This run uses the ASAP7 PDK with modified .lib files. The gates' delay, capacitance and power values were changed, so the results differ from those of the original ASAP7. The other PDK files (.lef, .gds, wire RC) are unchanged.

$ cat src/rtl/scale_accum_pipe.sv
// Scale-and-accumulate block: each sample is scaled by a fixed-point coefficient,
// thresholded, and summed with saturation over blocks of BLOCK_LEN samples.
module scale_accum_pipe #(
    parameter int DATA_W    = 32,
    parameter int SCALE_W   = 16,
    parameter int FRAC_W    = 8,
    parameter int SCALE     = 384,
    parameter int THRESHOLD = 2,
    parameter int BLOCK_LEN = 4,
    parameter int ACC_W     = 48,
    parameter int CNT_W     = $clog2(BLOCK_LEN + 1)
) (
    input  logic              clk,
    input  logic              rst_n,
    input  logic [DATA_W-1:0] in_data,
    input  logic              in_valid,
    output logic              in_ready,
    input  logic              flush,
    output logic [ACC_W-1:0]  out_data,
    output logic [CNT_W-1:0]  out_count,
    output logic              out_sat,
    output logic              out_valid,
    input  logic              out_ready
);
    localparam int PROD_W = DATA_W + SCALE_W;
    localparam int SUM_W  = ((ACC_W > PROD_W) ? ACC_W : PROD_W) + 1;

    typedef enum logic [1:0] {IDLE, ACCUM, DONE} state_t;

    state_t            state_q, state_d;
    logic [ACC_W-1:0]  acc_q, acc_d;
    logic [CNT_W-1:0]  cnt_q, cnt_d;
    logic [CNT_W-1:0]  smp_q, smp_d;
    logic              sat_q, sat_d;

    logic [PROD_W-1:0] product;
    logic [PROD_W-1:0] scaled;
    logic [SUM_W-1:0]  sum_wide;
    logic              pass;
    logic              clip;
    logic              accept;
    logic              last_smp;

    assign product  = PROD_W'(in_data) * PROD_W'(SCALE);
    assign scaled   = product >> FRAC_W;
    assign pass     = scaled > PROD_W'(THRESHOLD);
    // One spare bit above the wider operand catches any overflow past ACC_W.
    assign sum_wide = SUM_W'(acc_q) + SUM_W'(scaled);
    assign clip     = |sum_wide[SUM_W-1:ACC_W];

    assign in_ready = (state_q != DONE);
    assign accept   = in_valid & in_ready;
    assign last_smp = ((smp_q + 1'b1) == CNT_W'(BLOCK_LEN));

    always_comb begin
        state_d = state_q;
        acc_d   = acc_q;
        cnt_d   = cnt_q;
        smp_d   = smp_q;
        sat_d   = sat_q;
        case (state_q)
            IDLE, ACCUM: begin
                if (accept) begin
                    smp_d = smp_q + 1'b1;
                    if (pass) begin
                        cnt_d = cnt_q + 1'b1;
                        if (clip) begin
                            acc_d = '1;
                            sat_d = 1'b1;
                        end else begin
                            acc_d = sum_wide[ACC_W-1:0];
                        end
                    end
                    state_d = (last_smp || flush) ? DONE : ACCUM;
                end else if (flush && (state_q == ACCUM)) begin
                    state_d = DONE;
                end
            end
            DONE: begin
                if (out_ready) begin
                    state_d = IDLE;
                    acc_d   = '0;
                    cnt_d   = '0;
                    smp_d   = '0;
                    sat_d   = 1'b0;
                end
            end
            default: state_d = IDLE;
        endcase
    end

    always_ff @(posedge clk) begin
        if (!rst_n) begin
            state_q <= IDLE;
            acc_q   <= '0;
            cnt_q   <= '0;
            smp_q   <= '0;
            sat_q   <= 1'b0;
        end else begin
            state_q <= state_d;
            acc_q   <= acc_d;
            cnt_q   <= cnt_d;
            smp_q   <= smp_d;
            sat_q   <= sat_d;
        end
    end

    // Result fields are forced to zero whenever no result is being presented.
    assign out_valid = rst_n && (state_q == DONE);
    assign out_data  = out_valid ? acc_q : '0;
    assign out_count = out_valid ? cnt_q : '0;
    assign out_sat   = out_valid ? sat_q : 1'b0;

endmodule

$ cat config.mk
export PLATFORM = asap7
export DESIGN_NAME = scale_accum_pipe
export DESIGN_NICKNAME = d
export VERILOG_FILES = /design/src/rtl/scale_accum_pipe.sv
export SDC_FILE = /design/constraint.sdc
export NUM_CORES = 1
export LEC_CHECK = 0
export BC_NLDM_LIB_FILES = /design/modified/asap7sc7p5t_AO_RVT_FF_nldm_211120.lib /design/modified/asap7sc7p5t_INVBUF_RVT_FF_nldm_220122.lib /design/modified/asap7sc7p5t_OA_RVT_FF_nldm_211120.lib /design/modified/asap7sc7p5t_SIMPLE_RVT_FF_nldm_211120.lib /design/modified/asap7sc7p5t_SEQ_RVT_FF_nldm_220123.lib
export BUFFER_PORTS_ARGS = -buffer_cell BUFx2_ASAP7_75t_R
export CAP_MARGIN = 25
export CELL_PAD_IN_SITES_DETAIL_PLACEMENT = 1
export CELL_PAD_IN_SITES_GLOBAL_PLACEMENT = 1
export CORE_AREA = 1 1 19.7 19.9
export CORNER = BC
export DETAILED_ROUTE_END_ITERATION = 8
export DIE_AREA = 0 0 20.7 20.9
export GPL_TIMING_DRIVEN = 0
export PLACE_DENSITY_LB_ADDON = 0.1
export SLEW_MARGIN = 30
export SYNTH_ARGS = -nofsm -noshare
export SYNTH_HDL_FRONTEND = slang
export SYNTH_SLANG_ARGS = --single-unit
$ cat constraint.sdc
# times in ps, capacitances in fF
create_clock -name clk -period 1130 [get_ports clk]
set_clock_uncertainty 15 [all_clocks]
set_input_delay 113 -clock clk [delete_from_list [all_inputs] [get_ports clk]]
set_output_delay 113 -clock clk [all_outputs]
set_load 2 [all_outputs]
$ cat asap7_excerpts/config.mk
# Excerpt of asap7/config.mk
# The design's config.mk overrides what is set with ?=.
export DONT_USE_CELLS          = *x1p*_ASAP7* *xp*_ASAP7*
export DONT_USE_CELLS          += SDF* ICG*
export IO_PLACER_H             ?= M4
export IO_PLACER_V             ?= M5
export PLACE_DENSITY ?= 0.60
export MIN_ROUTING_LAYER       ?= M2
export MIN_CLK_ROUTING_LAYER   ?= M4
export MAX_ROUTING_LAYER       ?= M7
$ cat asap7_excerpts/tech.lef
# Excerpt of asap7/lef/asap7_tech_1x_201209.lef
LAYER M1
  TYPE ROUTING ;
  DIRECTION VERTICAL ;
  PITCH 0.036 ;
  WIDTH 0.018 ;
END M1
LAYER M2
  TYPE ROUTING ;
  DIRECTION HORIZONTAL ;
  WIDTH 0.018 ;
  PITCH 0.045 0.036 ;
END M2
LAYER M3
  TYPE ROUTING ;
  DIRECTION VERTICAL ;
  PITCH 0.036 ;
  WIDTH 0.018 ;
END M3
LAYER M4
  TYPE ROUTING ;
  DIRECTION HORIZONTAL ;
  PITCH 0.048 ;
  WIDTH 0.024 ;
END M4
LAYER M5
  TYPE ROUTING ;
  DIRECTION VERTICAL ;
  PITCH 0.048 ;
  WIDTH 0.024 ;
END M5
LAYER M6
  TYPE ROUTING ;
  DIRECTION HORIZONTAL ;
  PITCH 0.064 ;
  WIDTH 0.032 ;
END M6
LAYER M7
  TYPE ROUTING ;
  DIRECTION VERTICAL ;
  PITCH 0.064 ;
  WIDTH 0.032 ;
  TYPE ROUTING ;
  DIRECTION VERTICAL ;
END M7
# Excerpt of asap7/lef/asap7sc7p5t_28_R_1x_220121a.lef
SITE asap7sc7p5t
  CLASS CORE ;
  SIZE 0.054 BY 0.270 ;
END asap7sc7p5t
$ cat asap7_excerpts/setRC.tcl
# Excerpt of asap7/setRC.tcl
# kohm/um and fF/um, for estimates until the routed wires are extracted.
set_layer_rc -layer M2 -resistance 4.62311E-02 -capacitance 1.84542E-01
set_layer_rc -layer M3 -resistance 3.63251E-02 -capacitance 1.53955E-01
set_layer_rc -layer M4 -resistance 2.03083E-02 -capacitance 1.89434E-01
set_layer_rc -layer M5 -resistance 1.93005E-02 -capacitance 1.71593E-01
set_layer_rc -layer M6 -resistance 1.18619E-02 -capacitance 1.76146E-01
set_layer_rc -layer M7 -resistance 1.25311E-02 -capacitance 1.47030E-01
set_wire_rc -signal -resistance 3.23151E-02 -capacitance 1.73323E-01
set_wire_rc -clock -resistance 5.13971E-02 -capacitance 1.44549E-01
$ cat asap7_excerpts/modified/cells.lib
/* modified .lib (not the original values) */
/* An excerpt, not the whole library; the values are the modified ones that the flow read. It holds,
   for a selection of cell families, the type with the most instances after synthesis of the first
   run. It also covers part of the worst setup path after layout of the first run. Some of that
   path's arcs have their delay table, with only the index points near the path's slews and loads.
   Where several tables fit an arc's edges, the slowest sets its delay; tables that set no delay on
   this path are left out. Further tables are examples, with their first few index points only. All
   files have the units and conditions of the first. Everything else is left out. */
/* /design/modified/asap7sc7p5t_AO_RVT_FF_nldm_211120.lib (modified) */
library (asap7sc7p5t_AO_RVT_FF_nldm_211120) {
  delay_model : table_lookup;
  capacitive_load_unit (1,ff);
  leakage_power_unit : "1pW";
  time_unit : "1ps";
  voltage_unit : "1V";
  input_threshold_pct_fall : 50;
  input_threshold_pct_rise : 50;
  nom_voltage : 0.77;
  output_threshold_pct_fall : 50;
  output_threshold_pct_rise : 50;
  slew_lower_threshold_pct_fall : 10;
  slew_lower_threshold_pct_rise : 10;
  slew_upper_threshold_pct_fall : 90;
  slew_upper_threshold_pct_rise : 90;
  lu_table_template (delay_template_7x7_x1) {
    variable_1 : input_net_transition;
    variable_2 : total_output_net_capacitance;
  }
  power_lut_template (power_template_7x7_x1) {
    variable_1 : input_transition_time;
    variable_2 : total_output_net_capacitance;
  }
  cell (AO21x1_ASAP7_75t_R) {
    area : 0.08748;
    leakage_power () {
      value : 62.3315;
    }
    pin (Y) {
      direction : output;
      function : "(A1 * A2) + (B)";
      internal_power () {
        related_pin : "B";
        when : "(!A1 * !A2)";
        rise_power (power_template_7x7_x1) {
          index_1 ("5, 10, 20");
          index_2 ("0.72, 1.44");
          values ( \
            "0.0934222, 0.0978173", \
            "0.0889365, 0.092553", \
            "0.08631, 0.0895883" \
          );
        }
      }
    }
    pin (A1) {
      direction : input;
      capacitance : 0.527007;
      rise_capacitance : 0.527007;
      fall_capacitance : 0.519857;
    }
    pin (A2) {
      direction : input;
      capacitance : 0.539047;
      rise_capacitance : 0.539047;
      fall_capacitance : 0.538901;
    }
    pin (B) {
      direction : input;
      capacitance : 0.539294;
      rise_capacitance : 0.532795;
      fall_capacitance : 0.539294;
    }
  }
  cell (AOI22x1_ASAP7_75t_R) {
    area : 0.1458;
    pin (Y) {
      direction : output;
      function : "(!A1 * !B1) + (!A1 * !B2) + (!A2 * !B1) + (!A2 * !B2)";
      timing () {
        related_pin : "B1";
        timing_sense : negative_unate;
        timing_type : combinational;
        when : "(!A1 * A2 * B2)";
        cell_rise (delay_template_7x7_x1) {
          index_1 ("20, 40");
          index_2 ("2.88, 5.76");
          values ( \
            "30.8206, 43.0255", \
            "37.6327, 50.8005" \
          );
        }
      }
    }
    pin (A1) {
      direction : input;
      capacitance : 1.01907;
      rise_capacitance : 1.01907;
      fall_capacitance : 1.00463;
    }
    pin (A2) {
      direction : input;
      capacitance : 1.13472;
      rise_capacitance : 1.13472;
      fall_capacitance : 1.13435;
    }
    pin (B1) {
      direction : input;
      capacitance : 0.937711;
      rise_capacitance : 0.937091;
      fall_capacitance : 0.937711;
    }
    pin (B2) {
      direction : input;
      capacitance : 1.06128;
      rise_capacitance : 1.04886;
      fall_capacitance : 1.06128;
    }
  }
}
/* /design/modified/asap7sc7p5t_INVBUF_RVT_FF_nldm_220122.lib (modified) */
library (asap7sc7p5t_INVBUF_RVT_FF_nldm_211120) {
  lu_table_template (delay_template_7x7_x1) {
    variable_1 : input_net_transition;
    variable_2 : total_output_net_capacitance;
  }
  cell (BUFx2_ASAP7_75t_R) {
    area : 0.0729;
    leakage_power () {
      value : 45.2289;
    }
    pin (Y) {
      direction : output;
      function : "A";
      timing () {
        related_pin : "A";
        timing_sense : positive_unate;
        timing_type : combinational;
        cell_fall (delay_template_7x7_x1) {
          index_1 ("5, 10");
          index_2 ("1.44, 2.88");
          values ( \
            "14.7346, 17.1661", \
            "16.5363, 18.9696" \
          );
        }
      }
    }
    pin (A) {
      direction : input;
      capacitance : 0.496256;
      rise_capacitance : 0.496256;
      fall_capacitance : 0.495967;
    }
  }
  cell (INVx1_ASAP7_75t_R) {
    area : 0.04374;
    leakage_power () {
      value : 24.4622;
    }
    pin (Y) {
      direction : output;
      function : "!A";
    }
    pin (A) {
      direction : input;
      capacitance : 0.50595;
      rise_capacitance : 0.505922;
      fall_capacitance : 0.50595;
    }
  }
  cell (INVx2_ASAP7_75t_R) {
    area : 0.05832;
    pin (Y) {
      direction : output;
      function : "!A";
      timing () {
        related_pin : "A";
        timing_sense : negative_unate;
        timing_type : combinational;
        cell_rise (delay_template_7x7_x1) {
          index_1 ("20, 40, 80");
          index_2 ("2.88, 5.76, 11.52");
          values ( \
            "15.8807, 22.3328, 33.0911", \
            "21.0811, 29.8357, 42.7842", \
            "28.4315, 40.0907, 57.6091" \
          );
        }
      }
    }
    pin (A) {
      direction : input;
      capacitance : 0.977133;
      rise_capacitance : 0.976423;
      fall_capacitance : 0.977133;
    }
  }
}
/* /design/modified/asap7sc7p5t_OA_RVT_FF_nldm_211120.lib (modified) */
library (asap7sc7p5t_OA_RVT_FF_nldm_211120) {
  lu_table_template (delay_template_7x7_x1) {
    variable_1 : input_net_transition;
    variable_2 : total_output_net_capacitance;
  }
  cell (OA21x2_ASAP7_75t_R) {
    area : 0.10206;
    leakage_power () {
      value : 60.3804;
    }
    pin (Y) {
      direction : output;
      function : "(A1 * B) + (A2 * B)";
      timing () {
        related_pin : "A2";
        timing_sense : positive_unate;
        timing_type : combinational;
        cell_rise (delay_template_7x7_x1) {
          index_1 ("10, 20");
          index_2 ("1.44, 2.88");
          values ( \
            "17.0904, 19.7055", \
            "19.8984, 22.5067" \
          );
        }
      }
    }
    pin (A1) {
      direction : input;
      capacitance : 0.544154;
      rise_capacitance : 0.536906;
      fall_capacitance : 0.544154;
    }
    pin (A2) {
      direction : input;
      capacitance : 0.570671;
      rise_capacitance : 0.570671;
      fall_capacitance : 0.57061;
    }
    pin (B) {
      direction : input;
      capacitance : 0.559962;
      rise_capacitance : 0.559962;
      fall_capacitance : 0.553742;
    }
  }
}
/* /design/modified/asap7sc7p5t_SIMPLE_RVT_FF_nldm_211120.lib (modified) */
library (asap7sc7p5t_SIMPLE_RVT_FF_nldm_250407) {
  lu_table_template (delay_template_7x7) {
    variable_1 : input_net_transition;
    variable_2 : total_output_net_capacitance;
  }
  power_lut_template (power_template_7x7) {
    variable_1 : input_transition_time;
    variable_2 : total_output_net_capacitance;
  }
  cell (AND2x2_ASAP7_75t_R) {
    area : 0.08748;
    cell_leakage_power : 49.3503;
    leakage_power () {
      value : 49.3503;
    }
    pin (Y) {
      direction : output;
      function : "(A * B)";
      timing () {
        related_pin : "B";
        timing_sense : positive_unate;
        timing_type : combinational;
        cell_fall (delay_template_7x7) {
          index_1 ("20, 40, 80");
          index_2 ("5.76, 11.52");
          values ( \
            "25.8319, 33.0779", \
            "31.0818, 38.4093", \
            "38.5587, 45.977" \
          );
        }
      }
    }
    pin (A) {
      direction : input;
      capacitance : 0.588148;
      rise_capacitance : 0.588148;
      fall_capacitance : 0.576405;
    }
    pin (B) {
      direction : input;
      capacitance : 0.600091;
      rise_capacitance : 0.599185;
      fall_capacitance : 0.600091;
    }
  }
  cell (MAJx2_ASAP7_75t_R) {
    area : 0.13122;
    cell_leakage_power : 71.4868;
    leakage_power () {
      value : 71.4868;
    }
    pin (Y) {
      direction : output;
      function : "(A * B) + (A * C) + (B * C)";
      timing () {
        related_pin : "A";
        timing_sense : positive_unate;
        timing_type : combinational;
        cell_rise (delay_template_7x7) {
          index_1 ("5, 10, 20");
          index_2 ("1.44, 2.88, 5.76");
          values ( \
            "23.779, 27.458, 33.7516", \
            "25.8457, 29.519, 35.7972", \
            "29.9339, 33.5962, 39.8598" \
          );
        }
      }
    }
    pin (A) {
      direction : input;
      capacitance : 0.534672;
      rise_capacitance : 0.534672;
      fall_capacitance : 0.534424;
    }
    pin (B) {
      direction : input;
      capacitance : 1.01307;
      rise_capacitance : 1.00412;
      fall_capacitance : 1.01307;
    }
    pin (C) {
      direction : input;
      capacitance : 0.872419;
      rise_capacitance : 0.870353;
      fall_capacitance : 0.872419;
    }
  }
  cell (NAND2x1_ASAP7_75t_R) {
    area : 0.08748;
    cell_leakage_power : 52.5764;
    leakage_power () {
      value : 52.5764;
    }
    pin (Y) {
      direction : output;
      function : "(!A) + (!B)";
      timing () {
        related_pin : "A";
        timing_sense : negative_unate;
        timing_type : combinational;
        cell_rise (delay_template_7x7) {
          index_1 ("5, 10");
          index_2 ("0.72, 1.44");
          values ( \
            "13.2609, 16.6848", \
            "16.0637, 19.508" \
          );
        }
      }
    }
    pin (A) {
      direction : input;
      capacitance : 1.12214;
      rise_capacitance : 1.12214;
      fall_capacitance : 1.08712;
    }
    pin (B) {
      direction : input;
      capacitance : 1.12377;
      rise_capacitance : 1.1221;
      fall_capacitance : 1.12377;
    }
  }
  cell (NOR2x1_ASAP7_75t_R) {
    area : 0.08748;
    cell_leakage_power : 20.1841;
    leakage_power () {
      value : 20.1841;
    }
    pin (Y) {
      direction : output;
      function : "(!A * !B)";
      timing () {
        related_pin : "A";
        timing_sense : negative_unate;
        timing_type : combinational;
        cell_rise (delay_template_7x7) {
          index_1 ("5, 10");
          index_2 ("0.72, 1.44");
          values ( \
            "7.41358, 9.47765", \
            "8.74522, 10.8752" \
          );
        }
      }
    }
    pin (A) {
      direction : input;
      capacitance : 1.06765;
      rise_capacitance : 1.0317;
      fall_capacitance : 1.06765;
    }
    pin (B) {
      direction : input;
      capacitance : 1.08211;
      rise_capacitance : 1.08211;
      fall_capacitance : 1.08019;
    }
  }
  cell (OR3x1_ASAP7_75t_R) {
    area : 0.08748;
    cell_leakage_power : 49.5086;
    leakage_power () {
      value : 49.5086;
    }
    pin (Y) {
      direction : output;
      function : "(A) + (B) + (C)";
    }
    pin (A) {
      direction : input;
      capacitance : 0.568715;
      rise_capacitance : 0.568715;
      fall_capacitance : 0.567646;
    }
    pin (B) {
      direction : input;
      capacitance : 0.533473;
      rise_capacitance : 0.52327;
      fall_capacitance : 0.533473;
    }
    pin (C) {
      direction : input;
      capacitance : 0.562253;
      rise_capacitance : 0.550852;
      fall_capacitance : 0.562253;
    }
  }
  cell (OR4x1_ASAP7_75t_R) {
    area : 0.10206;
    pin (Y) {
      direction : output;
      function : "(A) + (B) + (C) + (D)";
      timing () {
        related_pin : "D";
        timing_sense : positive_unate;
        timing_type : combinational;
        cell_fall (delay_template_7x7) {
          index_1 ("10, 20");
          index_2 ("1.44, 2.88, 5.76, 11.52");
          values ( \
            "36.7265, 42.651, 52.6339, 70.4217", \
            "38.6342, 44.5585, 54.5232, 72.3309" \
          );
        }
      }
    }
    pin (A) {
      direction : input;
      capacitance : 0.571529;
      rise_capacitance : 0.571529;
      fall_capacitance : 0.570181;
    }
    pin (B) {
      direction : input;
      capacitance : 0.533871;
      rise_capacitance : 0.523865;
      fall_capacitance : 0.533871;
    }
    pin (C) {
      direction : input;
      capacitance : 0.532731;
      rise_capacitance : 0.521709;
      fall_capacitance : 0.532731;
    }
    pin (D) {
      direction : input;
      capacitance : 0.548485;
      rise_capacitance : 0.536503;
      fall_capacitance : 0.548485;
    }
  }
  cell (XNOR2x2_ASAP7_75t_R) {
    area : 0.16038;
    cell_leakage_power : 86.4444;
    leakage_power () {
      value : 86.4444;
    }
    pin (Y) {
      direction : output;
      function : "(A * B) + (!A * !B)";
      timing () {
        related_pin : "A";
        timing_sense : non_unate;
        timing_type : combinational;
        cell_rise (delay_template_7x7) {
          index_1 ("5, 10");
          index_2 ("1.44, 2.88, 5.76");
          values ( \
            "30.4809, 33.814, 39.798", \
            "32.1793, 35.5203, 41.4984" \
          );
        }
      }
      internal_power () {
        related_pin : "B";
        rise_power (power_template_7x7) {
          index_1 ("5, 10");
          index_2 ("1.44, 2.88");
          values ( \
            "1.24282, 1.26244", \
            "1.23095, 1.24939" \
          );
        }
      }
    }
    pin (A) {
      direction : input;
      capacitance : 0.85497;
      rise_capacitance : 0.849906;
      fall_capacitance : 0.85497;
    }
    pin (B) {
      direction : input;
      capacitance : 0.801329;
      rise_capacitance : 0.801329;
      fall_capacitance : 0.725391;
    }
  }
}
/* /design/modified/asap7sc7p5t_SEQ_RVT_FF_nldm_220123.lib (modified) */
library (asap7sc7p5t_SEQ_RVT_FF_nldm_220123) {
  lu_table_template (delay_template_7x7) {
    variable_1 : input_net_transition;
    variable_2 : total_output_net_capacitance;
  }
  power_lut_template (passive_power_template_7x1) {
    variable_1 : input_transition_time;
  }
  cell (DFFHQNx1_ASAP7_75t_R) {
    area : 0.2916;
    leakage_power () {
      value : 132.614;
    }
    pin (QN) {
      direction : output;
      function : "IQN";
      timing () {
        related_pin : "CLK";
        timing_sense : non_unate;
        timing_type : rising_edge;
        cell_rise (delay_template_7x7) {
          index_1 ("5, 10, 20");
          index_2 ("0.72, 1.44, 2.88");
          values ( \
            "40.5059, 44.5034, 51.0395", \
            "42.3934, 46.3432, 52.8866", \
            "45.47, 49.47, 56.0048" \
          );
        }
      }
    }
    pin (CLK) {
      direction : input;
      capacitance : 0.448929;
      rise_capacitance : 0.445006;
      fall_capacitance : 0.448929;
      internal_power () {
        when : "(!D * !QN)";
        fall_power (passive_power_template_7x1) {
          index_1 ("5, 10");
          values ( \
            "0.576651, 0.571996" \
          );
        }
      }
    }
    pin (D) {
      direction : input;
      capacitance : 0.534361;
      rise_capacitance : 0.534361;
      fall_capacitance : 0.53256;
    }
    ff (IQN,IQNN) {
      clocked_on : "CLK";
      next_state : "!D";
    }
  }
}
The following results are with the modified .lib, not the original.
The excerpt's cells in the synthesized netlist of the first run
{"cell_type": "AO21x1", "count": 131, "area_um2": 11.460}
{"cell_type": "NOR2x1", "count": 92, "area_um2": 8.048}
{"cell_type": "INVx1", "count": 92, "area_um2": 4.024}
{"cell_type": "BUFx2", "count": 83, "area_um2": 6.051}
{"cell_type": "NAND2x1", "count": 77, "area_um2": 6.736}
{"cell_type": "OA21x2", "count": 73, "area_um2": 7.450}
{"cell_type": "XNOR2x2", "count": 71, "area_um2": 11.387}
{"cell_type": "AND2x2", "count": 59, "area_um2": 5.161}
{"cell_type": "OR3x1", "count": 58, "area_um2": 5.074}
{"cell_type": "DFFHQNx1", "count": 57, "area_um2": 16.621}
{"cell_type": "OR4x1", "count": 46, "area_um2": 4.695}
{"cell_type": "AOI22x1", "count": 22, "area_um2": 3.208}
{"cell_type": "MAJx2", "count": 16, "area_um2": 2.100}
{"cell_type": "INVx2", "count": 2, "area_um2": 0.117}
{"cell_type": "types not in the excerpt (36)", "count": 480, "area_um2": 62.825}
{"cell_type": "total", "count": 1359, "area_um2": 154.956}

Worst setup path after layout of the first run, arc by arc
With extracted wires. A load is pins plus wire; the timer also models wire resistance, so a delay can differ from the table's value at that load.
{"block": "layout_path_start", "path_type": "in2reg", "input_arrival_ps": 113.0}
{"cell_type": "BUFx2", "pins": "A to Y", "edge_in_out": "fall to fall", "wire_delay_in_ps": 0.0, "input_slew_ps": 0.1, "fanout": 3, "load_cap_fF": 1.84, "cell_delay_ps": 13.6}
{"cell_type": "BUFx3", "pins": "A to Y", "edge_in_out": "fall to fall", "wire_delay_in_ps": 0.1, "input_slew_ps": 8.8, "fanout": 10, "load_cap_fF": 8.42, "cell_delay_ps": 21.4}
{"cell_type": "AO21x1", "pins": "A2 to Y", "edge_in_out": "fall to fall", "wire_delay_in_ps": 0.2, "input_slew_ps": 20.1, "fanout": 3, "load_cap_fF": 2.80, "cell_delay_ps": 38.6}
{"cell_type": "AOI22x1", "pins": "B1 to Y", "edge_in_out": "fall to rise", "wire_delay_in_ps": 0.2, "input_slew_ps": 29.0, "fanout": 3, "load_cap_fF": 2.92, "cell_delay_ps": 33.9}
{"cell_type": "AO21x1", "pins": "B to Y", "edge_in_out": "rise to rise", "wire_delay_in_ps": 0.4, "input_slew_ps": 47.0, "fanout": 1, "load_cap_fF": 0.69, "cell_delay_ps": 28.8}
{"cell_type": "BUFx3", "pins": "A to Y", "edge_in_out": "rise to rise", "wire_delay_in_ps": 0.1, "input_slew_ps": 13.2, "fanout": 9, "load_cap_fF": 8.28, "cell_delay_ps": 22.4}
{"cell_type": "AO211x2", "pins": "A1 to Y", "edge_in_out": "rise to rise", "wire_delay_in_ps": 1.3, "input_slew_ps": 23.0, "fanout": 3, "load_cap_fF": 2.71, "cell_delay_ps": 46.5}
{"cell_type": "AO21x1", "pins": "A2 to Y", "edge_in_out": "rise to rise", "wire_delay_in_ps": 0.3, "input_slew_ps": 22.2, "fanout": 1, "load_cap_fF": 1.45, "cell_delay_ps": 30.8}
{"cell_type": "BUFx2", "pins": "A to Y", "edge_in_out": "rise to rise", "wire_delay_in_ps": 0.3, "input_slew_ps": 20.3, "fanout": 7, "load_cap_fF": 6.73, "cell_delay_ps": 26.7}
{"cell_type": "AOI21x1", "pins": "A2 to Y", "edge_in_out": "rise to fall", "wire_delay_in_ps": 1.5, "input_slew_ps": 27.0, "fanout": 3, "load_cap_fF": 3.38, "cell_delay_ps": 25.4}
{"cell_type": "OR5x1", "pins": "D to Y", "edge_in_out": "fall to fall", "wire_delay_in_ps": 0.2, "input_slew_ps": 38.7, "fanout": 1, "load_cap_fF": 0.71, "cell_delay_ps": 45.6}
{"cell_type": "OR4x1", "pins": "D to Y", "edge_in_out": "fall to fall", "wire_delay_in_ps": 0.1, "input_slew_ps": 14.3, "fanout": 2, "load_cap_fF": 3.19, "cell_delay_ps": 44.2}
{"cell_type": "OR4x1", "pins": "A to Y", "edge_in_out": "fall to fall", "wire_delay_in_ps": 0.6, "input_slew_ps": 29.2, "fanout": 5, "load_cap_fF": 5.03, "cell_delay_ps": 51.0}
{"cell_type": "AND2x2", "pins": "B to Y", "edge_in_out": "fall to fall", "wire_delay_in_ps": 1.9, "input_slew_ps": 42.7, "fanout": 7, "load_cap_fF": 6.94, "cell_delay_ps": 32.6}
{"cell_type": "INVx2", "pins": "A to Y", "edge_in_out": "fall to rise", "wire_delay_in_ps": 0.4, "input_slew_ps": 23.3, "fanout": 6, "load_cap_fF": 4.67, "cell_delay_ps": 20.8}
{"cell_type": "BUFx2", "pins": "A to Y", "edge_in_out": "rise to rise", "wire_delay_in_ps": 0.3, "input_slew_ps": 28.0, "fanout": 10, "load_cap_fF": 8.79, "cell_delay_ps": 31.1}
{"cell_type": "AO32x1", "pins": "B1 to Y", "edge_in_out": "rise to rise", "wire_delay_in_ps": 2.8, "input_slew_ps": 34.9, "fanout": 1, "load_cap_fF": 0.74, "cell_delay_ps": 40.1}
{"cell_type": "OA21x2", "pins": "A2 to Y", "edge_in_out": "rise to rise", "wire_delay_in_ps": 0.1, "input_slew_ps": 17.6, "fanout": 1, "load_cap_fF": 0.78, "cell_delay_ps": 18.0}
{"block": "layout_capture", "arrival_ps": 695.1, "t_required_ps": 1155.0, "setup_slack_ps": 459.9}

The following results are with the modified .lib, not the original.
==> out/results.tsv, run 1 <==
metric	value	unit
M3 WL	2080	um
top-area cell type share of the netlist area	0.107	
fin crit share	0.593	
worst-path cell chain	BUFx2 > BUFx3 > AO21x1 > AOI22x1 > AO21x1 > BUFx3 > AO211x2 > AO21x1 > BUFx2 > AOI21x1 > OR5x1 > OR4x1 > OR4x1 > AND2x2 > INVx2 > BUFx2 > AO32x1 > OA21x2	
Final min period	670	ps
area occupied by multi-input gates	127	sq um
Pwr Density	2650	nW/um^2
slowest stage cell on the critical path	OR4x1	
largest cells by area after synthesis	DFFHQNx1 11%, AO21x1 7.4%, XNOR2x2 7.3%, NOR2x1 5.2%, OA21x2 4.8%	
Setup Fix Bufs, Post-CTS	0	
YS warnings	1	
Worst-Skew Late Latency	50	ps
global-route wire length before repair	6550	um
status	complete, no violations	
max-cap violations	0	
die height	20.9	um
slowest stage delay, CP	51	ps
CTS tree	done	
CTS Buf Count	9	
Port Buffers	85	
Finished Layout Cells	1597	
P_leak	68.3	nW
final hold viol count	0	
M2 WL	1920	um
Crit path buffers/inverters	6	
Core Rows	69	
setup ws final	460	ps
clk buf depth	2	
share of cells above drive strength 1	0.382	
Die X	20.7	um
GRT overflow	0	
CP startpoint kind	input port	
Post-Syn Area	155	sq um
Synthesized Nets	1398	
Power Total	0.000441	W
WL/cell	2.70	um
placed cell areas	165	sq um
largest net degree at the start of global routing	11	
number of global-route vias before repair	12200	
setup_tns	0	ps
clk sink count	57	
Initial Util	0.446	
Diodes inserted	0	
CP arrival	695	ps
Reg area	16.6	sq um
M4 routed wirelength	256	um
CTS-repair resized insts	0	
DRC viols	0	
synthesized area per cell	0.114	sq um
pre-CTS setup slack	406	ps
Tightest Hold Check Type	reg -> reg	
GRT Overall Usage	0.117	
Seq/Total Area, Yosys	0.107	
Clock transition at path regs	16	ps
RSZ-0062 raised after global routing	false	
crit path kind	in -> reg	
final wirelength	4310	um
Placer Congestion	0.587	
H-tree Lvls	3	
Die Footprint	433	sq um
final setup fails	0	
max-slew violations	0	
Fmax	1490	MHz
Max-slew headroom	0.667	
HPWL Detailed	3660	um
Core Region	347	sq um
final net count	1494	
async set-reset flop share out of synthesis	0	
Vias/cell	8.54	
Worst Setup End Kind	flip-flop	
Post-Place Cells	1582	
cell count after synthesis	1359	
CP max FO	10	
hold buffers post-CTS	0	
1st-iter DRT viols	301	
Worst Path Required	1155	ps
Slew @ Worst Pin	107	ps
Peak VDD IR	0.682	mV
Yosys top cell by area	DFFHQNx1	
max layer used	M5	
Netlist cell types	50	
post-route cell area	167	sq um
clock root cell	BUFx4	
kind of cell adding the most delay to the critical path	compound AO/OA/AOI/OAI gates	
Detail Route Antenna Nets	0	
via count	13600	
I/O pins	91	
DR pass1 iterations	4	
FF+latch count, synth	57	
# fillers	2475	
Top FF cell, synth	DFFHQNx1	
synth-to-layout area growth	7.54	%
-- sequential cells by signal, indices dropped and copies added, names as in the netlist --
| register | cells |
|---|---|
| smp_q | 3 |
| cnt_q | 3 |
| state_q | 2 |
| acc_q | 48 |
| sat_q | 1 |
-- area by class of cell --
class                      instances  area share
timing repair buffer              85      0.0372
multi-input combinational       1114       0.761
clock buffer                      12     0.00735
sequential                        57      0.0997
clock inverter                     3     0.00140
buffer                            94      0.0438
tap                              138      0.0241
inverter                          94      0.0248
-- per-layer routing --
layer / global-route usage / vias to the layer above
M7: 0 / -
M6: 0 / 0
M2: 0.298 / 7707
M1: - / 5269
M3: 0.239 / 610
M4: 0.0111 / 48
M5: 0.0150 / 0
-- logic make-up after synthesis --
group	synth area share
simple gates	0.335
buf+inv	0.0739
flops	0.107
fa+ha+maj	0.0162
xor+xnor	0.103
compound gates	0.365
-- synth_stat cells (28+ instances only) --
cell	count
AO21x1	131
INVx1	92
NOR2x1	92
BUFx2	83
NAND2x1	77
OA21x2	73
XNOR2x2	71
AND2x2	59
OR3x1	58
DFFHQNx1	57
AND3x1	53
OR4x1	46
OR5x1	37
OR2x2	34
OAI21x1	33
AND4x1	30
AOI21x1	28
OA211x2	28
-- power breakdown --
group | switching [W] | internal [W]
Clock | 0.0000260 | 0.0000217
Sequential | 0.0000110 | 0.0000711
Combinational | 0.000152 | 0.000160
-- through the flow --
step	utilization	hold slack (ps)
after floorplan	-	35.3
after global placement	0.476	41.0
after detailed placement	0.476	43.4
after CTS	0.480	44.0
after global routing	0.480	45.4
final	0.480	44.0
-- cell usage in the layout (no fill, tap or decap), drive strengths merged, types with 30 or more instances in the layout --
master / n
OR4: 46
XNOR2: 74
OAI21: 33
OA21: 73
AO21: 133
OR5: 37
INV: 97
OR3: 58
NAND2: 79
NOR2: 92
BUF: 191
AND4: 30
AND3: 53
AND2: 59
DFFHQN: 57
OR2: 34
-- worst paths after layout --
kind	endpoint	from	slack (ps)	depth (start not counted)
min reg2reg	acc_q[47]	acc_q[47]	44	1
min	acc_q[47]	acc_q[47]	44	1
max reg2reg	acc_q[41]	acc_q[0]	548	16
max	acc_q[32]	in_data[2]	460	18
(Power assumes the default switching activity.)
==> inputs of run 2 (changes only) <==
- clock period: 1130 -> 620 ps (I/O delays scaled with it)
The following results are with the modified .lib, not the original.
==> out/results.tsv, run 2 (same netlist as run 1, synthesis figures left out) <==
metric	value	unit	change
global-route wire length before repair	6550	um	unchanged
RSZ-0062 raised after global routing	false		unchanged
Worst-Skew Late Latency	50	ps	about the same
final hold viol count	0		unchanged
I/O pins	91		unchanged
crit path kind	in -> reg		unchanged
final wirelength	4330	um	was 4310 um
CTS tree	done		unchanged
status	complete, no violations		unchanged
clk sink count	57		unchanged
H-tree Lvls	3		unchanged
Pwr Density	4820	nW/um^2	was 2650 nW/um^2
number of flip-flops in the largest register	48		unchanged
die height	20.9	um	unchanged
Placer Congestion	0.587		unchanged
fin crit share	0.984		
Slew @ Worst Pin	117	ps	was 107 ps
Vias/cell	8.57		was 8.54
hold buffers post-CTS	0		unchanged
Fmax	1640	MHz	
Die Footprint	433	sq um	unchanged
share of cells above drive strength 1	0.387		was 0.382
Detail Route Antenna Nets	0		unchanged
Peak VDD IR	1.24	mV	was 0.682 mV
via count	13700		was 13,600
most frequent cells in the layout	168 x BUFx2, 130 x AO21x1, 92 x INVx1, 92 x NOR2x1, 77 x NAND2x1		was 169 x BUFx2, 131 x AO21x1, 92 x INVx1, 92 x NOR2x1, 77 x NAND2x1
number of global-route vias before repair	12200		unchanged
most common cell after layout, fill and taps aside	BUFx2		unchanged
GRT overflow	0		unchanged
biggest regs	acc_q: 48 flops, cnt_q: 3 flops, smp_q: 3 flops		unchanged
CTS Buf Count	9		unchanged
Worst Setup End Kind	flip-flop		unchanged
Port Buffers	85		unchanged
synth-to-layout area growth	7.96	%	was 7.54%
DR pass1 iterations	4		unchanged
Final min period	610	ps	
critical path startpoint	in_data[1]		was in_data[2]
CP startpoint kind	input port		unchanged
Core Region	347	sq um	unchanged
post-route cell area	167	sq um	about the same
Core Rows	69		unchanged
Clock transition at path regs	16	ps	about the same
clk buf depth	2		unchanged
CP max FO	10		unchanged
Top reg by flops	acc_q		unchanged
Max-slew headroom	0.635		was 0.667
clock root cell	BUFx4		unchanged
CP arrival	629	ps	was 695 ps
WL/cell	2.70	um	about the same
placed cell areas	165	sq um	unchanged
largest net degree at the start of global routing	11		unchanged
1st-iter DRT viols	305		was 301
P_leak	68.7	nW	was 68.3 nW
Die X	20.7	um	unchanged
max-cap violations	0		unchanged
DRC viols	0		unchanged
final net count	1501		was 1,494
hold_sp	flush		was acc_q[47]
GRT Overall Usage	0.117		unchanged
Worst Path Required	639	ps	was 1155 ps
Initial Util	0.446		unchanged
max-slew violations	0		unchanged
Diodes inserted	0		unchanged
HPWL Detailed	3660	um	unchanged
final setup fails	0		unchanged
Reg-to-Reg Start	acc_q[0]		unchanged
Power Total	0.000806	W	was 0.000441 W
Tightest Hold Check Type	in -> reg		was reg -> reg
run 2: path summary, 6_finish.rpt:
check	end	slack, ps	cells after the start
worst max-delay path	acc_q[45]	10	21
worst min-delay path	state_q[0]	22	3
worst max register to register	acc_q[45]	38	19
worst min register to register	smp_q[2]	44	1
run 2: power breakdown:
part / switching, W / internal (W)
Clock: 0.0000474 / 0.0000396
Sequential: 0.0000200 / 0.000130
Combinational: 0.000277 / 0.000293
Total: 0.000344 / 0.000462
run 2: final cells by class:
cell class	instances	area, sq um
clock buffers	12	1.22
plain buffers	94	7.32
multi-input cells	1114	127
clock inverters	3	0.233
well taps	138	4.02
repair buffers	92	6.81
fillers	2484	180
inverters	94	4.14
flip-flops and latches	57	16.6
run 2: stage by stage:
stage / TNS (ps) / util / instances / setup WS [ps] / hold WS, ps
finish: 0 / 0.482 / 1604 / 10.0 / 22.2
detailed placement: -1745 / 0.476 / 1582 / -53.2 / 43.4
global route: 0 / 0.482 / 1604 / 1.79 / 20.1
global placement: -1556 / 0.476 / 1582 / -49.9 / 41.0
floorplan: 0 / - / 1359 / 25.9 / 35.3
CTS: 0 / 0.480 / 1597 / 6.15 / 20.7
run 2: layer usage:
metal	track usage	up-vias	routed length (um)
M2	0.298	7792	1930
M1	-	5284	-
M6	0	0	0
M7	0	-	0
M4	0.0111	48	257
M5	0.0150	0	49
M3	0.239	617	2100
run 2: critical path: stages:
cell,delay [ps]
BUFx2,12
BUFx3,23
XOR2x2,49
NAND2x1,19
FAx1,64
INVx1,17
AO221x1,45
AO33x2,53
OA211x2,28
OA211x2,25
OA31x2,21
OA221x2,27
OA221x2,28
OA211x2,26
BUFx6f,17
NOR3x2,13
OA211x2,24
BUFx6f,17
BUFx6f,20
NOR2x1,13
AOI21x1,15
run 2: timing repair:
item                                    4_1_cts  5_1_grt
endpoints found under the setup margin        0       18
setup buffers                                 0        7
resized for setup                             0        3
==> inputs of run 3 (changes only) <==
- CTS_BUF_LIST: default -> BUFx4_ASAP7_75t_R BUFx8_ASAP7_75t_R
The following results are with the modified .lib, not the original.
==> out/results.tsv, run 3 (same netlist as run 1, synthesis figures left out) <==
metric	value	unit	change
Final min period	609	ps	was 610 ps
Worst Path Required	638	ps	was 639 ps
Tightest Hold Check Type	in -> reg		unchanged
Worst Setup End Kind	flip-flop		unchanged
clock root cell	BUFx4		unchanged
Top reg by flops	acc_q		unchanged
Core Region	347	sq um	unchanged
CP startpoint kind	input port		unchanged
CTS Buf Count	9		unchanged
Die X	20.7	um	unchanged
final net count	1501		unchanged
Peak VDD IR	1.35	mV	was 1.24 mV
RSZ-0062 raised after global routing	false		unchanged
die height	20.9	um	unchanged
HPWL Detailed	3660	um	unchanged
number of global-route vias before repair	12200		about the same
largest net degree at the start of global routing	11		unchanged
Clock transition at path regs	16	ps	about the same
P_leak	68.6	nW	was 68.7 nW
most frequent cells in the layout	167 x BUFx2, 130 x AO21x1, 92 x INVx1, 92 x NOR2x1, 77 x NAND2x1		was 168 x BUFx2, 130 x AO21x1, 92 x INVx1, 92 x NOR2x1, 77 x NAND2x1
GRT overflow	0		unchanged
Pwr Density	4800	nW/um^2	was 4820 nW/um^2
biggest regs	acc_q: 48 flops, cnt_q: 3 flops, smp_q: 3 flops		unchanged
most common cell after layout, fill and taps aside	BUFx2		unchanged
Detail Route Antenna Nets	0		unchanged
clk buf depth	2		unchanged
Placer Congestion	0.587		unchanged
Fmax	1640	MHz	about the same
Finished Layout Cells	1604		unchanged
Vias/cell	8.54		was 8.57
clk sink count	57		unchanged
synth-to-layout area growth	7.90	%	was 7.96%
WL/cell	2.70	um	about the same
hold buffers post-CTS	0		unchanged
CTS tree	done		unchanged
slowest stage cell on the critical path	FAx1		unchanged
max-cap violations	0		unchanged
Hold WS	22.1	ps	was 22.2 ps
status	complete, no violations		unchanged
critical path startpoint	in_data[1]		unchanged
Core Rows	69		unchanged
via count	13700		about the same
Top cell by count, worst path	OA211x2		unchanged
final hold viol count	0		unchanged
Die Footprint	433	sq um	unchanged
CP max FO	10		unchanged
Reg-to-Reg Start	acc_q[0]		unchanged
I/O pins	91		unchanged
global-route wire length before repair	6550	um	about the same
Initial Util	0.446		unchanged
1st-iter DRT viols	314		was 305
max-slew violations	0		unchanged
DRC viols	0		unchanged
Slew @ Worst Pin	116	ps	was 117 ps
number of flip-flops in the largest register	48		unchanged
Max-slew headroom	0.636		was 0.635
H-tree Lvls	3		unchanged
Worst-Skew Late Latency	50	ps	about the same
final setup fails	0		unchanged
fin crit share	0.982		was 0.984
final wirelength	4330	um	about the same
worst-path cell chain	BUFx2 > BUFx3 > XOR2x2 > NAND2x1 > FAx1 > INVx1 > AO221x1 > AO33x2 > OA211x2 > OA211x2 > OA31x2 > OA221x2 > OA221x2 > OA211x2 > BUFx6f > NOR3x2 > OA211x2 > BUFx6f > BUFx6f > NOR2x1 > AOI21x1		unchanged
Port Buffers	85		unchanged
Final Util	0.482		about the same
crit path kind	in -> reg		unchanged
Power Total	0.000802	W	was 0.000806 W
slowest stage delay, CP	64	ps	about the same
Post-Place Cells	1582		unchanged
DR pass1 iterations	4		unchanged
Diodes inserted	0		unchanged
share of cells above drive strength 1	0.387		unchanged
CP arrival	627	ps	was 629 ps
hold_sp	flush		unchanged
GRT Overall Usage	0.117		about the same
run 3: layout make-up:
class,instances,area [sq um]
plain buffers,94,7.32
clock buffers,10,1.02
clock inverters,5,0.350
fillers,2485,180
inverters,94,4.14
multi-input cells,1114,127
flip-flops and latches,57,16.6
well taps,138,4.02
repair buffers,92,6.81
run 3: worst max-delay path: cells and delay by family:
kind / cells / cell delay, ps
XOR/XNOR: 1 / 49
AND/OR/NAND/NOR: 3 / 44
AO/OA/AOI/OAI: 10 / 292
buffers and inverters: 6 / 105
adder cells (fa/ha/maj): 1 / 64
run 3: per-layer routing:
metal / wire length (um) / global-route usage / up-vias / part of all wire
M5: 49 / 0.0142 / 0 / 0.011
M1: - / - / 5284 / -
M2: 1920 / 0.298 / 7751 / 0.44
M7: 0 / 0 / - / 0
M4: 265 / 0.0122 / 47 / 0.061
M3: 2100 / 0.239 / 620 / 0.48
M6: 0 / 0 / 0 / 0
run 3: worst paths after layout:
kind	to	slack, ps	cells after the start
worst min-delay path	state_q[0]	22	3
worst max-delay path	acc_q[45]	11	21
worst max register to register	acc_q[45]	38	19
worst min register to register	smp_q[2]	45	1
run 3: report_power, final:
part	internal, W	switching [W]	total [W]
combinational	0.000293	0.000277	0.000570
clock	0.0000360	0.0000471	0.0000831
sequential	0.000130	0.0000199	0.000149
total	0.000458	0.000344	0.000802
run 3: timing repair:
action	in CTS	in global routing
setup endpoints to repair	0	18
resized for setup	0	3
setup buffers	0	7
run 3: per-stage QoR:
| stage | TNS [ps] | setup WS (ps) | area (sq um) |
|---|---|---|---|
| after global routing | 0 | 2.06 | 167 |
| after global placement | -1556 | -49.9 | 165 |
| after detailed placement | -1745 | -53.2 | 165 |
| final | 0 | 11.0 | 167 |
| after floorplan | 0 | 25.9 | 155 |
| after CTS | 0 | 6.22 | 167 |
